## config.mk

```make
export PLATFORM = ihp-sg13g2
export DESIGN_NAME = cus42_ram_sched_flat
export DESIGN_NICKNAME = d
export VERILOG_FILES = /design/src/rtl/cus42_ram_sched_if.sv /design/src/rtl/cus42_ram_sched.sv /design/src/flat_wrapper.sv
export SDC_FILE = /design/constraint.sdc
export NUM_CORES = 1
export LEC_CHECK = 0
export ABC_AREA = 1
export BUFFER_PORTS_ARGS = -buffer_cell sg13g2_buf_2
export CORE_UTILIZATION = 40
export DETAILED_ROUTE_END_ITERATION = 8
export PLACE_DENSITY_LB_ADDON = 0.15
export SLEW_MARGIN = 0
export SYNTH_ARGS = -nofsm -noshare
export SYNTH_HDL_FRONTEND = slang
export SYNTH_SLANG_ARGS = --single-unit
```

## constraint.sdc

```tcl
create_clock -name CLK_6M -period 1.9 [get_ports CLK_6M]
set_input_delay 0.19 -clock CLK_6M [delete_from_list [all_inputs] [get_ports CLK_6M]]
set_output_delay 0.19 -clock CLK_6M [all_outputs]
set_load 0.02 [all_outputs]
```

## src/rtl/cus42_ram_sched_if.sv

```systemverilog
// rtl/cus42_ram_sched_if.sv - CPU request/response bus for the tile RAM slot scheduler
//
// Purpose : groups the CPU-side handshake of cus42_ram_sched.
// Signals : cpu_req/cpu_we/cpu_addr[12:0]/cpu_wdata[7:0]  CPU -> scheduler
//           cpu_rdata[7:0]/cpu_ack/nWAIT                  scheduler -> CPU
// Modports: master = CPU side, slave = scheduler side.
interface cus42_ram_sched_if;
    logic        cpu_req;
    logic        cpu_we;
    logic [12:0] cpu_addr;
    logic [7:0]  cpu_wdata;
    logic [7:0]  cpu_rdata;
    logic        cpu_ack;
    logic        nWAIT;

    modport master (
        output cpu_req, cpu_we, cpu_addr, cpu_wdata,
        input  cpu_rdata, cpu_ack, nWAIT
    );

    modport slave (
        input  cpu_req, cpu_we, cpu_addr, cpu_wdata,
        output cpu_rdata, cpu_ack, nWAIT
    );
endinterface

```

## src/rtl/cus42_ram_sched.sv

```systemverilog
// rtl/cus42_ram_sched.sv - time-slot scheduler sharing one tile SRAM between two layers and a CPU
//
// Purpose : a 2-bit slot phase splits SRAM bandwidth 0=layer A, 1=CPU, 2=layer B, 3=CPU.
//           Layer slots fetch one byte each; CPU slots serve a single latched request.
//           A falling nHSYNC realigns the phase to 0.
// Option  : CUS42_BLANK_CPU_EN - when defined, every slot is a CPU slot while nHBLANK=0.
// Ports   : CLK_6M, nRST (sync, active-low)
//           nHSYNC, nHBLANK          video timing
//           RAA[11:0], RAB[11:0]     layer A/B tile addresses
//           cpu (slave modport)      CPU request/ack bus
//           RA[12:0], RD_I, RD_O, RD_OE, nRWE, nROE   SRAM pins (all registered)
//           TA_D/TA_VLD, TB_D/TB_VLD fetched layer bytes, VLD high one cycle
module cus42_ram_sched (
    input  logic             CLK_6M,
    input  logic             nRST,
    input  logic             nHSYNC,
    input  logic             nHBLANK,
    input  logic [11:0]      RAA,
    input  logic [11:0]      RAB,
    cus42_ram_sched_if.slave cpu,
    output logic [12:0]      RA,
    input  logic [7:0]       RD_I,
    output logic [7:0]       RD_O,
    output logic             RD_OE,
    output logic             nRWE,
    output logic             nROE,
    output logic [7:0]       TA_D,
    output logic             TA_VLD,
    output logic [7:0]       TB_D,
    output logic             TB_VLD
);

    typedef enum logic [1:0] {
        ST_IDLE   = 2'd0,
        ST_WAIT   = 2'd1,
        ST_ACCESS = 2'd2,
        ST_DONE   = 2'd3
    } state_t;

    state_t      r_state;
    state_t      w_state_next;

    logic [1:0]  r_ph;
    logic        r_hsync;
    logic        r_hsync_d;

    logic        r_we;
    logic [12:0] r_addr;
    logic [7:0]  r_wdata;
    logic [7:0]  r_rdata;

    logic [12:0] r_ra;
    logic [7:0]  r_rd_o;
    logic        r_rd_oe;
    logic        r_nrwe;
    logic        r_nroe;
    logic        r_fetch_a;
    logic        r_fetch_b;
    logic [7:0]  r_ta_d;
    logic        r_ta_vld;
    logic [7:0]  r_tb_d;
    logic        r_tb_vld;

    logic        w_hs_fall;
    logic [1:0]  w_ph_next;
    logic        w_blank;
    logic        w_slot_cpu;
    logic        w_slot_a;
    logic        w_slot_b;
    logic        w_access;
    logic        w_cpu_ack;
    logic        w_nwait;

`ifdef CUS42_BLANK_CPU_EN
    assign w_blank = ~nHBLANK;
`else
    logic w_unused;
    assign w_blank  = 1'b0;
    assign w_unused = nHBLANK;
`endif

    // Fall detected on the two registered copies, so the phase jump lands one
    // edge after the low level is first sampled.
    assign w_hs_fall = r_hsync_d & ~r_hsync;
    assign w_ph_next = w_hs_fall ? 2'd0 : r_ph + 2'd1;

    // Slot kind is decided for the phase being entered; outputs are registered
    // on that same edge so they are stable for the whole slot.
    assign w_slot_cpu = w_ph_next[0] | w_blank;
    assign w_slot_a   = ~w_slot_cpu & (w_ph_next == 2'd0);
    assign w_slot_b   = ~w_slot_cpu & (w_ph_next == 2'd2);
    assign w_access   = (r_state == ST_WAIT) & w_slot_cpu;

    always_comb begin
        w_state_next = r_state;
        w_cpu_ack    = 1'b0;
        w_nwait      = 1'b1;
        case (r_state)
            ST_IDLE: begin
                if (cpu.cpu_req) begin
                    w_state_next = ST_WAIT;
                end
            end
            ST_WAIT: begin
                w_nwait = 1'b0;
                if (w_slot_cpu) begin
                    w_state_next = ST_ACCESS;
                end
            end
            ST_ACCESS: begin
                w_nwait      = 1'b0;
                w_state_next = ST_DONE;
            end
            ST_DONE: begin
                // cpu_req is deliberately not looked at here.
                w_cpu_ack    = 1'b1;
                w_state_next = ST_IDLE;
            end
            default: begin
                w_state_next = ST_IDLE;
            end
        endcase
    end

    always_ff @(posedge CLK_6M) begin
        if (!nRST) begin
            r_state <= ST_IDLE;
        end else begin
            r_state <= w_state_next;
        end
    end

    always_ff @(posedge CLK_6M) begin
        if (!nRST) begin
            r_ph      <= 2'd0;
            r_hsync   <= 1'b1;
            r_hsync_d <= 1'b1;
            r_we      <= 1'b0;
            r_addr    <= 13'd0;
            r_wdata   <= 8'd0;
            r_rdata   <= 8'd0;
            r_ra      <= 13'd0;
            r_rd_o    <= 8'd0;
            r_rd_oe   <= 1'b0;
            r_nrwe    <= 1'b1;
            r_nroe    <= 1'b1;
            r_fetch_a <= 1'b0;
            r_fetch_b <= 1'b0;
            r_ta_d    <= 8'd0;
            r_ta_vld  <= 1'b0;
            r_tb_d    <= 8'd0;
            r_tb_vld  <= 1'b0;
        end else begin
            r_ph      <= w_ph_next;
            r_hsync   <= nHSYNC;
            r_hsync_d <= r_hsync;

            // Request fields are frozen from acceptance until the FSM is idle again.
            if ((r_state == ST_IDLE) && cpu.cpu_req) begin
                r_we    <= cpu.cpu_we;
                r_addr  <= cpu.cpu_addr;
                r_wdata <= cpu.cpu_wdata;
            end

            // Default is an unused CPU slot: bus parked on layer A, no strobes.
            r_ra      <= {1'b0, RAA};
            r_rd_o    <= 8'd0;
            r_rd_oe   <= 1'b0;
            r_nrwe    <= 1'b1;
            r_nroe    <= 1'b1;
            r_fetch_a <= 1'b0;
            r_fetch_b <= 1'b0;

            if (w_access) begin
                r_ra <= r_addr;
                if (r_we) begin
                    r_rd_o  <= r_wdata;
                    r_rd_oe <= 1'b1;
                    r_nrwe  <= 1'b0;
                end else begin
                    r_nroe  <= 1'b0;
                end
            end else if (w_slot_a) begin
                r_nroe    <= 1'b0;
                r_fetch_a <= 1'b1;
            end else if (w_slot_b) begin
                r_ra      <= {1'b1, RAB};
                r_nroe    <= 1'b0;
                r_fetch_b <= 1'b1;
            end

            // Data read during a slot is captured on the edge that ends it.
            r_ta_vld <= r_fetch_a;
            if (r_fetch_a) begin
                r_ta_d <= RD_I;
            end
            r_tb_vld <= r_fetch_b;
            if (r_fetch_b) begin
                r_tb_d <= RD_I;
            end

            if ((r_state == ST_ACCESS) && !r_we) begin
                r_rdata <= RD_I;
            end
        end
    end

    assign RA            = r_ra;
    assign RD_O          = r_rd_o;
    assign RD_OE         = r_rd_oe;
    assign nRWE          = r_nrwe;
    assign nROE          = r_nroe;
    assign TA_D          = r_ta_d;
    assign TA_VLD        = r_ta_vld;
    assign TB_D          = r_tb_d;
    assign TB_VLD        = r_tb_vld;
    assign cpu.cpu_rdata = r_rdata;
    assign cpu.cpu_ack   = w_cpu_ack;
    assign cpu.nWAIT     = w_nwait;

endmodule
```

## src/flat_wrapper.sv

```systemverilog
// flat-port wrapper written by rule: the top's interface ports become plain ports
module cus42_ram_sched_flat 
  (CLK_6M, nRST, nHSYNC, nHBLANK, RAA, RAB, RA, RD_I, RD_O, RD_OE, nRWE, nROE, TA_D, TA_VLD, TB_D, TB_VLD, cpu_cpu_req, cpu_cpu_we, cpu_cpu_addr, cpu_cpu_wdata, cpu_cpu_rdata, cpu_cpu_ack, cpu_nWAIT);
  cus42_ram_sched_if cpu_i ();
  input  logic CLK_6M;
  input  logic nRST;
  input  logic nHSYNC;
  input  logic nHBLANK;
  input  logic [11:0] RAA;
  input  logic [11:0] RAB;
  output logic [12:0] RA;
  input  logic [7:0] RD_I;
  output logic [7:0] RD_O;
  output logic RD_OE;
  output logic nRWE;
  output logic nROE;
  output logic [7:0] TA_D;
  output logic TA_VLD;
  output logic [7:0] TB_D;
  output logic TB_VLD;
  input wire logic [$bits(cpu_i.cpu_req)-1:0] cpu_cpu_req;
  input wire logic [$bits(cpu_i.cpu_we)-1:0] cpu_cpu_we;
  input wire logic [$bits(cpu_i.cpu_addr)-1:0] cpu_cpu_addr;
  input wire logic [$bits(cpu_i.cpu_wdata)-1:0] cpu_cpu_wdata;
  output wire logic [$bits(cpu_i.cpu_rdata)-1:0] cpu_cpu_rdata;
  output wire logic [$bits(cpu_i.cpu_ack)-1:0] cpu_cpu_ack;
  output wire logic [$bits(cpu_i.nWAIT)-1:0] cpu_nWAIT;
  assign cpu_i.cpu_req = cpu_cpu_req;
  assign cpu_i.cpu_we = cpu_cpu_we;
  assign cpu_i.cpu_addr = cpu_cpu_addr;
  assign cpu_i.cpu_wdata = cpu_cpu_wdata;
  assign cpu_cpu_rdata = cpu_i.cpu_rdata;
  assign cpu_cpu_ack = cpu_i.cpu_ack;
  assign cpu_nWAIT = cpu_i.nWAIT;
  cus42_ram_sched u_core (.CLK_6M(CLK_6M), .nRST(nRST), .nHSYNC(nHSYNC), .nHBLANK(nHBLANK), .RAA(RAA), .RAB(RAB), .cpu(cpu_i), .RA(RA), .RD_I(RD_I), .RD_O(RD_O), .RD_OE(RD_OE), .nRWE(nRWE), .nROE(nROE), .TA_D(TA_D), .TA_VLD(TA_VLD), .TB_D(TB_D), .TB_VLD(TB_VLD));
endmodule
```

==> results of run 1 <==
==> stage by stage <==
step	area (sq um)	cells	util (%)
finish	8141	572	54.56
detailed placement	7733	554	51.82
CTS	8125	571	54.45
global placement	7733	554	51.82
floorplan	6726	440	-
global route	8141	572	54.56
==> worst paths after layout <==
path                                        from                     endpoint  slack, ns  cells past startpoint
setup / recovery       u_core.r_ph[1]$_SDFF_PN0_     u_core.RA[11]$_SDFF_PN0_       0.72                      7
hold / removal                           RD_I[5]  u_core.TB_D[5]$_SDFFE_PN0P_       0.05                      3
setup reg to reg       u_core.r_ph[1]$_SDFF_PN0_     u_core.RA[11]$_SDFF_PN0_       0.72                      7
hold reg to reg   u_core.r_wdata[7]$_SDFFE_PN0P_    u_core.RD_O[7]$_SDFF_PN0_       0.27                      2
==> report_power, final <==
group	internal [W]	switching (W)	total, W
Sequential	0.00242	0.0000317	0.00245
Combinational	0.000123	0.000202	0.000325
Clock	0.000634	0.000417	0.00105
==> layout by cell type, fill, tap and decap left out, types with 12 or more instances in the layout <==
cell type,n
sg13g2_buf_2,109
sg13g2_tiehi,80
sg13g2_o21ai_1,50
sg13g2_inv_1,64
sg13g2_a21oi_1,49
sg13g2_nand2_1,38
sg13g2_nand4_1,12
sg13g2_nor2_1,13
sg13g2_nand3_1,13
sg13g2_buf_1,27
sg13g2_dfrbpq_1,80
sg13g2_buf_8,16
==> tightest hold or removal path, cell delays in order <==
cell and delay (ns):
sg13g2_buf_2 0.06, sg13g2_inv_1 0.05, sg13g2_a21oi_1 0.05
==> synthesized netlist by cell type <==
| cell type | n |
|---|---|
| sg13g2_nand2b_1 | 7 |
| sg13g2_nand4_1 | 12 |
| sg13g2_nor3_1 | 1 |
| sg13g2_tiehi | 1 |
| sg13g2_buf_2 | 6 |
| sg13g2_buf_1 | 15 |
| sg13g2_nor2b_1 | 1 |
| sg13g2_nand2_2 | 4 |
| sg13g2_nor2_1 | 13 |
| sg13g2_and2_1 | 1 |
| sg13g2_a21oi_1 | 49 |
| sg13g2_buf_4 | 1 |
| sg13g2_o21ai_1 | 50 |
| sg13g2_nor2b_2 | 1 |
| sg13g2_nand3_1 | 13 |
| sg13g2_dfrbpq_1 | 80 |
| sg13g2_inv_1 | 64 |
| sg13g2_inv_2 | 2 |
| sg13g2_nor2_2 | 2 |
| sg13g2_nand2_1 | 38 |
==> registers in the layout, summed over array words and instances, names as in the netlist, 2 cells and up <==
name                  count
u_core.RA                13
u_core.RD_O               8
u_core.TA_D               8
u_core.TB_D               8
u_core.cpu.cpu_rdata      8
u_core.r_addr            13
u_core.r_ph               2
u_core.r_state            2
u_core.r_wdata            8
==> metal layers <==
metal   vias to the layer above  share of wire (%)  GRT usage [%]  wire, um
Metal1                     1561                  -              -         -
Metal2                     1202                 54          16.89      6402
Metal3                       32                 45          10.44      5344
Metal4                        0                1.3              0       155
Metal5                        -                  0              0         0
==> kinds of logic (layout without fill, tap and decap cells) <==
| group | after synthesis | after routing | synth area share [%] |
|---|---|---|---|
| buffers and inverters | 88 | 220 | 8.788 |
| other | 1 | 80 | 0.1180 |
| flip-flops | 80 | 80 | 63.70 |
| AO/OA/AOI/OAI | 99 | 99 | 14.60 |
| AND/OR/NAND/NOR | 93 | 93 | 12.80 |
==> final cells by class <==
class                           count  area, sq um  area share, %
Timing Repair Buffer              137         1201          14.75
Inverter                           66        362.9          4.457
Multi-Input combinational cell    192         1686          20.70
Sequential cell                    80         3919          48.14
Clock buffer                       17        391.9          4.814
Tie cell                           80        580.6          7.132
==> impl_summary.log, run 1 <==
INFO  metric drt-initial-drc-count = approximately 100
INFO  metric crit_family = simple AND/OR/NAND/NOR gates
INFO  metric yosys.area.top_type_share = roughly 64%
INFO  metric die_area = 25290 sq um
INFO  metric post_route_drc_violation_count = 0
INFO  metric globalplace.congestion = 0.5187
INFO  metric clock_tree.htree_level_count = 4
INFO  metric end_kind = flip-flop
INFO  metric finalSetupViolCount = 0
INFO  metric worst_setup_hold_path_clk_slew = 0.03 ns
INFO  metric pre_cts_slack = 0.6738 ns
INFO  metric worstSkewPairLatency = around 0.33 ns
INFO  metric grt_pass1_vias = ~3000
INFO  metric cts_repair_resize_count = 0
INFO  metric worstPathMaxFanout = 8
INFO  metric synthDominantAreaCellType = sg13g2_dfrbpq_1
INFO  metric grt_setup_unrepaired = false
INFO  metric fmax = around 850 MHz
INFO  metric number_of_antenna_repair_diodes = 0
INFO  metric clk_root_buffer_cell = sg13g2_buf_4
INFO  metric synthesis.yosys.warnings = 1
INFO  metric timing.setup.tns = 0 ns
INFO  metric taps = 0
INFO  metric pin_count_of_the_biggest_net_entering_global_routing = 17
INFO  metric cts_hold_buf = 0
INFO  metric critical_path.cell_chain = inv_1 > nand3_1 > buf_1 > nand2_1 > nand2_1 > nand2_1 > nand2_1
INFO  metric post_drt_via_cell_ratio = approximately 4.9
INFO  metric clock-sinks = 80
INFO  metric fp-row-count = 32
INFO  metric dieWidth = 159.0 um
INFO  metric fin_skew = about 0.0028 ns
INFO  metric ys_ff_latch = 80
INFO  metric cts.repair_timing.setup_buffer_count = 0
INFO  metric fanout_violations = 1
INFO  metric worst_hold_path_type = input pin to flip-flop
INFO  metric netlist_instances = roughly 360
INFO  metric final-max-slew-violation-count = 0
INFO  metric route.final.wire_length = 11.90 mm
INFO  metric yosysUniqueCellTypes = 20
INFO  metric synth.avg_cell_area = between 15 and 20 sq um
INFO  metric drt_pre_antenna_iters = 4
INFO  metric placement.io_buffers = about 110
INFO  metric report.final.hold_viol_count = 0
INFO  metric power.density_cell_area = about 470 nW/um^2
INFO  metric design.final.nets = around 630
INFO  metric effective_utilization_at_floorplan = roughly two fifths
INFO  metric timing.critical_path.buf_inv = 2
INFO  metric antenna_found_initial = 0
INFO  metric worst-slew-pin-transition = 0.3818 ns
INFO  metric final_critical_path_setup_slack = around 0.72 ns
INFO  metric grt.total_usage = around 6.6%
INFO  metric syn_to_layout_area_delta = 32.32%
INFO  metric hpwlAfterDp = roughly 9.6 mm
INFO  metric die_height = 159.0 um
INFO  metric critPathMostFrequentCell = sg13g2_nand2_1
INFO  metric grt_pass1_wl = approximately 19 mm
INFO  metric cp-start-kind = flip-flop
INFO  metric synth_seq_area_share = between 60% and 70%
INFO  metric drive_gt1_share = 23.60%
INFO  metric dr_total_vias = 2795
INFO  metric power.static_leakage = between 400 and 500 nW
INFO  metric violated_checks = max-fanout violations
INFO  metric critical_path_required = roughly 2.1 ns
INFO  metric route.antenna.remaining_nets = 0
INFO  metric cts_tree = built
INFO  metric report.power.total = 0.003824 W
INFO  metric vdd.ir_drop.worst = approximately 0.0058 V
INFO  metric tritoncts.num_buffers = 17
INFO  metric fillCellCount = ~880
INFO  metric design.core.area = approximately 15000 sq um
INFO  metric synth_area = 6153 sq um
INFO  metric worstSetupPathType = flip-flop to flip-flop
INFO  metric globalRouteOverflowTotal = 0
INFO  metric clock_tree.buffer_depth = 2
INFO  metric worst_path_largest_cell_delay = 0.36 ns
INFO  metric final_min_period_over_clock_period = between 60% and 70%
INFO  metric io_pins = ~110
INFO  metric outcome = complete, but fails checks
INFO  metric relSlewSlack = between 80% and 90%
INFO  metric finalHoldWorstSlack = ~0.050 ns
INFO  metric avgRoutedWirePerCell = 20.81 um
INFO  metric maxCapViolations = 0
INFO  metric period_minus_slack = 1.181 ns
INFO  metric cp.arrival = about 1.4 ns
INFO  metric synthTopCellsByArea = sg13g2_dfrbpq_1 (64%), sg13g2_o21ai_1 (7.4%), sg13g2_a21oi_1 (7.2%)
INFO  metric worst_path_max_delay_cell = sg13g2_nand3_1
(Power assumes the default switching activity.)
==> run 2, diff against run 1 <==
Settings changed: ABC_AREA 1 to 0.
Clock period 1.9 ns to 0.99 ns, I/O delays scaled along.
==> run 2 against run 1 <==
  * The run ends with max-fanout violations, negative setup slack unresolved
  * Cell area rose by 13%
  * Clock skew is 0.0023 ns higher
  * Sequential share of layout area shrank 5.4 points
  * Setup slack got worse by 0.73 ns
  * Largest cell class unchanged
  * Highest routed layer unchanged
==> impl_summary.log, run 2 <==
INFO  metric outcome = complete, but fails checks
INFO  metric violated_checks = max-fanout violations, negative setup slack
INFO  metric worst_hold_path_type = input pin to flip-flop
INFO  metric route.antenna.remaining_nets = 0 (unchanged)
INFO  metric maxCapViolations = 0 (unchanged)
INFO  metric drt-initial-drc-count = 114 (+12%)
INFO  metric worstPathMaxFanout = 4 (-4)
INFO  metric final-max-slew-violation-count = 0 (unchanged)
INFO  metric finish.instance_area = 9175 sq um (+13%)
INFO  metric worst_path_max_delay_cell = sg13g2_dfrbpq_2
INFO  metric clock_tree.buffer_depth = 2 (unchanged)
INFO  metric dr_total_vias = 2718 (-2.8%)
INFO  metric tritoncts.num_buffers = 17 (unchanged)
INFO  metric stdcell_count = 589 (+3.0%)
INFO  metric grt.total_usage = 6.682% (+0.039 points)
INFO  metric synth_seq_area_share = 63.51% (-0.19 points)
INFO  metric fp-row-count = 32 (unchanged)
INFO  metric critical_path.cell_chain = buf_8 > nand2b_1 > and2_2 > buf_8
INFO  metric dpl-instance-area = 7889 sq um (+2.0%)
INFO  metric total_length_of_routed_metal3_wires = 5.128 mm (-4.0%)
INFO  metric finalSetupViolCount = 1 (+1)
INFO  metric power.density_cell_area = 839.2 nW/um^2 (+79%)
INFO  metric number_of_antenna_repair_diodes = 0 (unchanged)
INFO  metric netlist_instances = 317 (-12%)
INFO  metric yosysUniqueCellTypes = 23 (+15%)
INFO  metric grt_pass1_vias = 2947 (-1.5%)
INFO  metric timing.critical_path.buf_inv = 2 (unchanged)
INFO  metric cts_tree = built
INFO  metric post_drt_via_cell_ratio = 4.615 (-5.6%)
INFO  metric placedCellCount = 525 (-5.2%)
INFO  metric final_min_period_over_clock_period = 100.8%
INFO  metric synth_area = 6171 sq um (+0.29%)
INFO  metric fanout_violations = 1 (unchanged)
INFO  metric final_critical_path_setup_slack = -0.008223 ns (-0.7272 ns)
INFO  metric grt_pass1_wl = 19.17 mm (+1.2%)
INFO  metric yosys.area.top_type_share = 63.51% (-0.19 points)
INFO  metric antenna_found_initial = 0 (unchanged)
INFO  metric globalplace.congestion = 0.5178 (-0.17%)
INFO  metric hpwlAfterDp = 9.419 mm (-1.7%)
INFO  metric dieWidth = 159.2 um (+0.12%)
INFO  metric fin_skew = 0.005073 ns (+0.002300 ns)
INFO  metric cp-start-kind = flip-flop
INFO  metric worstSetupPathType = flip-flop to output port
INFO  metric clock_tree.htree_level_count = 4 (unchanged)
INFO  metric power.static_leakage = 423.6 nW (-7.7%)
INFO  metric drive_gt1_share = 28.35% (+4.8 points)
INFO  metric effective_utilization_at_floorplan = 41.19% (about the same)
INFO  metric clk_root_buffer_cell = sg13g2_buf_4
INFO  metric layout_common_cells = sg13g2_buf_2 (115), sg13g2_tiehi (80), sg13g2_dfrbpq_1 (78)
INFO  metric crit_family = simple AND/OR/NAND/NOR gates
INFO  metric cp.arrival = 0.90 ns (-0.49 ns)
INFO  metric drt_pre_antenna_iters = 4 (unchanged)
INFO  metric placement.io_buffers = 109 (unchanged)
INFO  metric worstSetupPathDepth = 4 (-3)
INFO  metric critical_path_required = 0.89 ns (-1.22 ns)
INFO  metric avgRoutedWirePerCell = 20.94 um (+0.63%)
INFO  metric reg2reg_depth = 6 (-1)
INFO  metric die_area = 25350 sq um (+0.23%)
INFO  metric top_cell_types_by_occurrence_after_synthesis = sg13g2_dfrbpq_1 (80), sg13g2_a21oi_1 (49), sg13g2_nand2_1 (47)
INFO  metric vdd.ir_drop.worst = 0.009897 V (+70%)
INFO  metric post_route_drc_violation_count = 0 (unchanged)
INFO  metric yosysMostFrequentCell = sg13g2_dfrbpq_1
INFO  metric synthDominantAreaCellType = sg13g2_dfrbpq_1
INFO  metric syn_to_layout_area_delta = 48.69%
INFO  metric route.final.wire_length = 12.33 mm (+3.6%)
INFO  metric synth_ff_type = sg13g2_dfrbpq_1
INFO  metric design.core.area = 14980 sq um (+0.39%)
INFO  metric worstSkewPairLatency = 0.34 ns (about the same)
INFO  metric taps = 0 (unchanged)
INFO  metric design.final.nets = 635 (+0.32%)
INFO  metric holdPathStages = 3 (unchanged)
INFO  metric critPathMostFrequentCell = sg13g2_buf_8
INFO  metric synthTopCellsByArea = sg13g2_dfrbpq_1 (64%), sg13g2_a21oi_1 (7.2%), sg13g2_nand2b_1 (6.0%)
INFO  metric final_core_utilization = 61.25% (+6.7 points)
INFO  metric ys_ff_latch = 80 (unchanged)
INFO  metric io_pins = 111 (unchanged)
INFO  metric clock-sinks = 80 (unchanged)
INFO  metric report.final.hold_viol_count = 0 (unchanged)
INFO  metric worst_setup_hold_path_clk_slew = 0.03 ns (about the same)
INFO  metric worst-slew-pin-transition = 0.2091 ns (-0.1728 ns)
INFO  metric period_minus_slack = roughly 1.0 ns
INFO  metric pin_count_of_the_biggest_net_entering_global_routing = 17 (unchanged)
INFO  metric synth.avg_cell_area = 19.47 sq um (+14%)
INFO  metric relSlewSlack = 91.66% (+6.9 points)
INFO  metric report.power.total = 0.007700 W (+100%)
INFO  metric worst_path_largest_cell_delay = 0.20 ns (-0.16 ns)
INFO  metric synthesis.yosys.warnings = 1 (unchanged)
INFO  metric grt_setup_unrepaired = true
INFO  metric wirelength_metal2 = 7.173 mm (+12%)
INFO  metric fmax = between 1000 and 1500 MHz
INFO  metric layout_commonest_cell = sg13g2_buf_2
INFO  metric metal4_wirelength = 31 um (-80%)
INFO  metric globalRouteOverflowTotal = 0 (unchanged)
INFO  metric end_kind = output port
INFO  metric die_height = 159.2 um (+0.12%)
run 2: timing repair:
item                       4_1_cts  5_1_grt
setup endpoints to repair        1       49
hold buffers                    30        0
pin swaps                        1        9
gates cloned                     0        0
hold endpoints to repair        46        0
resized for setup                6       37
setup buffers                    2        2
run 2: logic make-up (layout without fill, tap and decap cells):
family | count (synthesis) | in the layout | share of synthesized area (%)
buf+inv | 24 | 217 | 3.381
mux | 13 | 13 | 3.822
simple gates | 126 | 126 | 17.61
xor+xnor | 1 | 1 | 0.2352
flops | 80 | 80 | 63.51
other cells | 1 | 80 | 0.1176
compound gates | 72 | 72 | 11.32
run 2: stage by stage:
stage	TNS, ns	hold slack, ns	setup WS [ns]
floorplan	0	0.1958	0.02424
global placement	0	0.2601	0.04548
detailed placement	0	0.2630	0.01514
CTS	-0.02954	0.003634	-0.02954
global route	-1.099	0.02585	-0.06868
finish	-0.008223	0.01714	-0.008223
run 2: final timing paths:
kind	from	endpoint	slack (ns)
worst min register to register	u_core.r_wdata[4]$_SDFFE_PN0P_	u_core.RD_O[4]$_SDFF_PN0_	0.27
worst min-delay path	cpu_cpu_req	u_core.r_state[0]$_SDFFE_PN0P_	0.02
worst max-delay path	u_core.r_state[0]$_SDFFE_PN0P_	cpu_nWAIT	-0.008
worst max register to register	u_core.r_state[1]$_SDFFE_PN0P_	u_core.RA[7]$_SDFF_PN0_	0.01
run 2: area by class of cell:
type	instances	area [sq um]
timing repair buffer	179	2058
multi-input combinational	212	2079
fill	785	5804
tie	80	580.6
sequential	80	3923
clock buffer	32	500.8
inverter	6	34.47
run 2: tightest hold or removal path, stage by stage:
cell and delay [ns]:
sg13g2_buf_2 0.06, sg13g2_o21ai_1 0.09, sg13g2_a21oi_1 0.06
run 2: where the power goes:
part	switching, W	internal [W]
logic	0.000352	0.000456
clock network	0.000882	0.00139
registers	0.0000528	0.00457
run 2: metal layers:
| metal | track usage [%] | vias to the layer above | share of wire (%) |
|---|---|---|---|
| Metal3 | 10.48 | 8 | 42 |
| Metal1 | - | 1558 | - |
| Metal2 | 17.02 | 1152 | 58 |
| Metal5 | 0 | - | 0 |
| Metal4 | 0 | 0 | 0.25 |
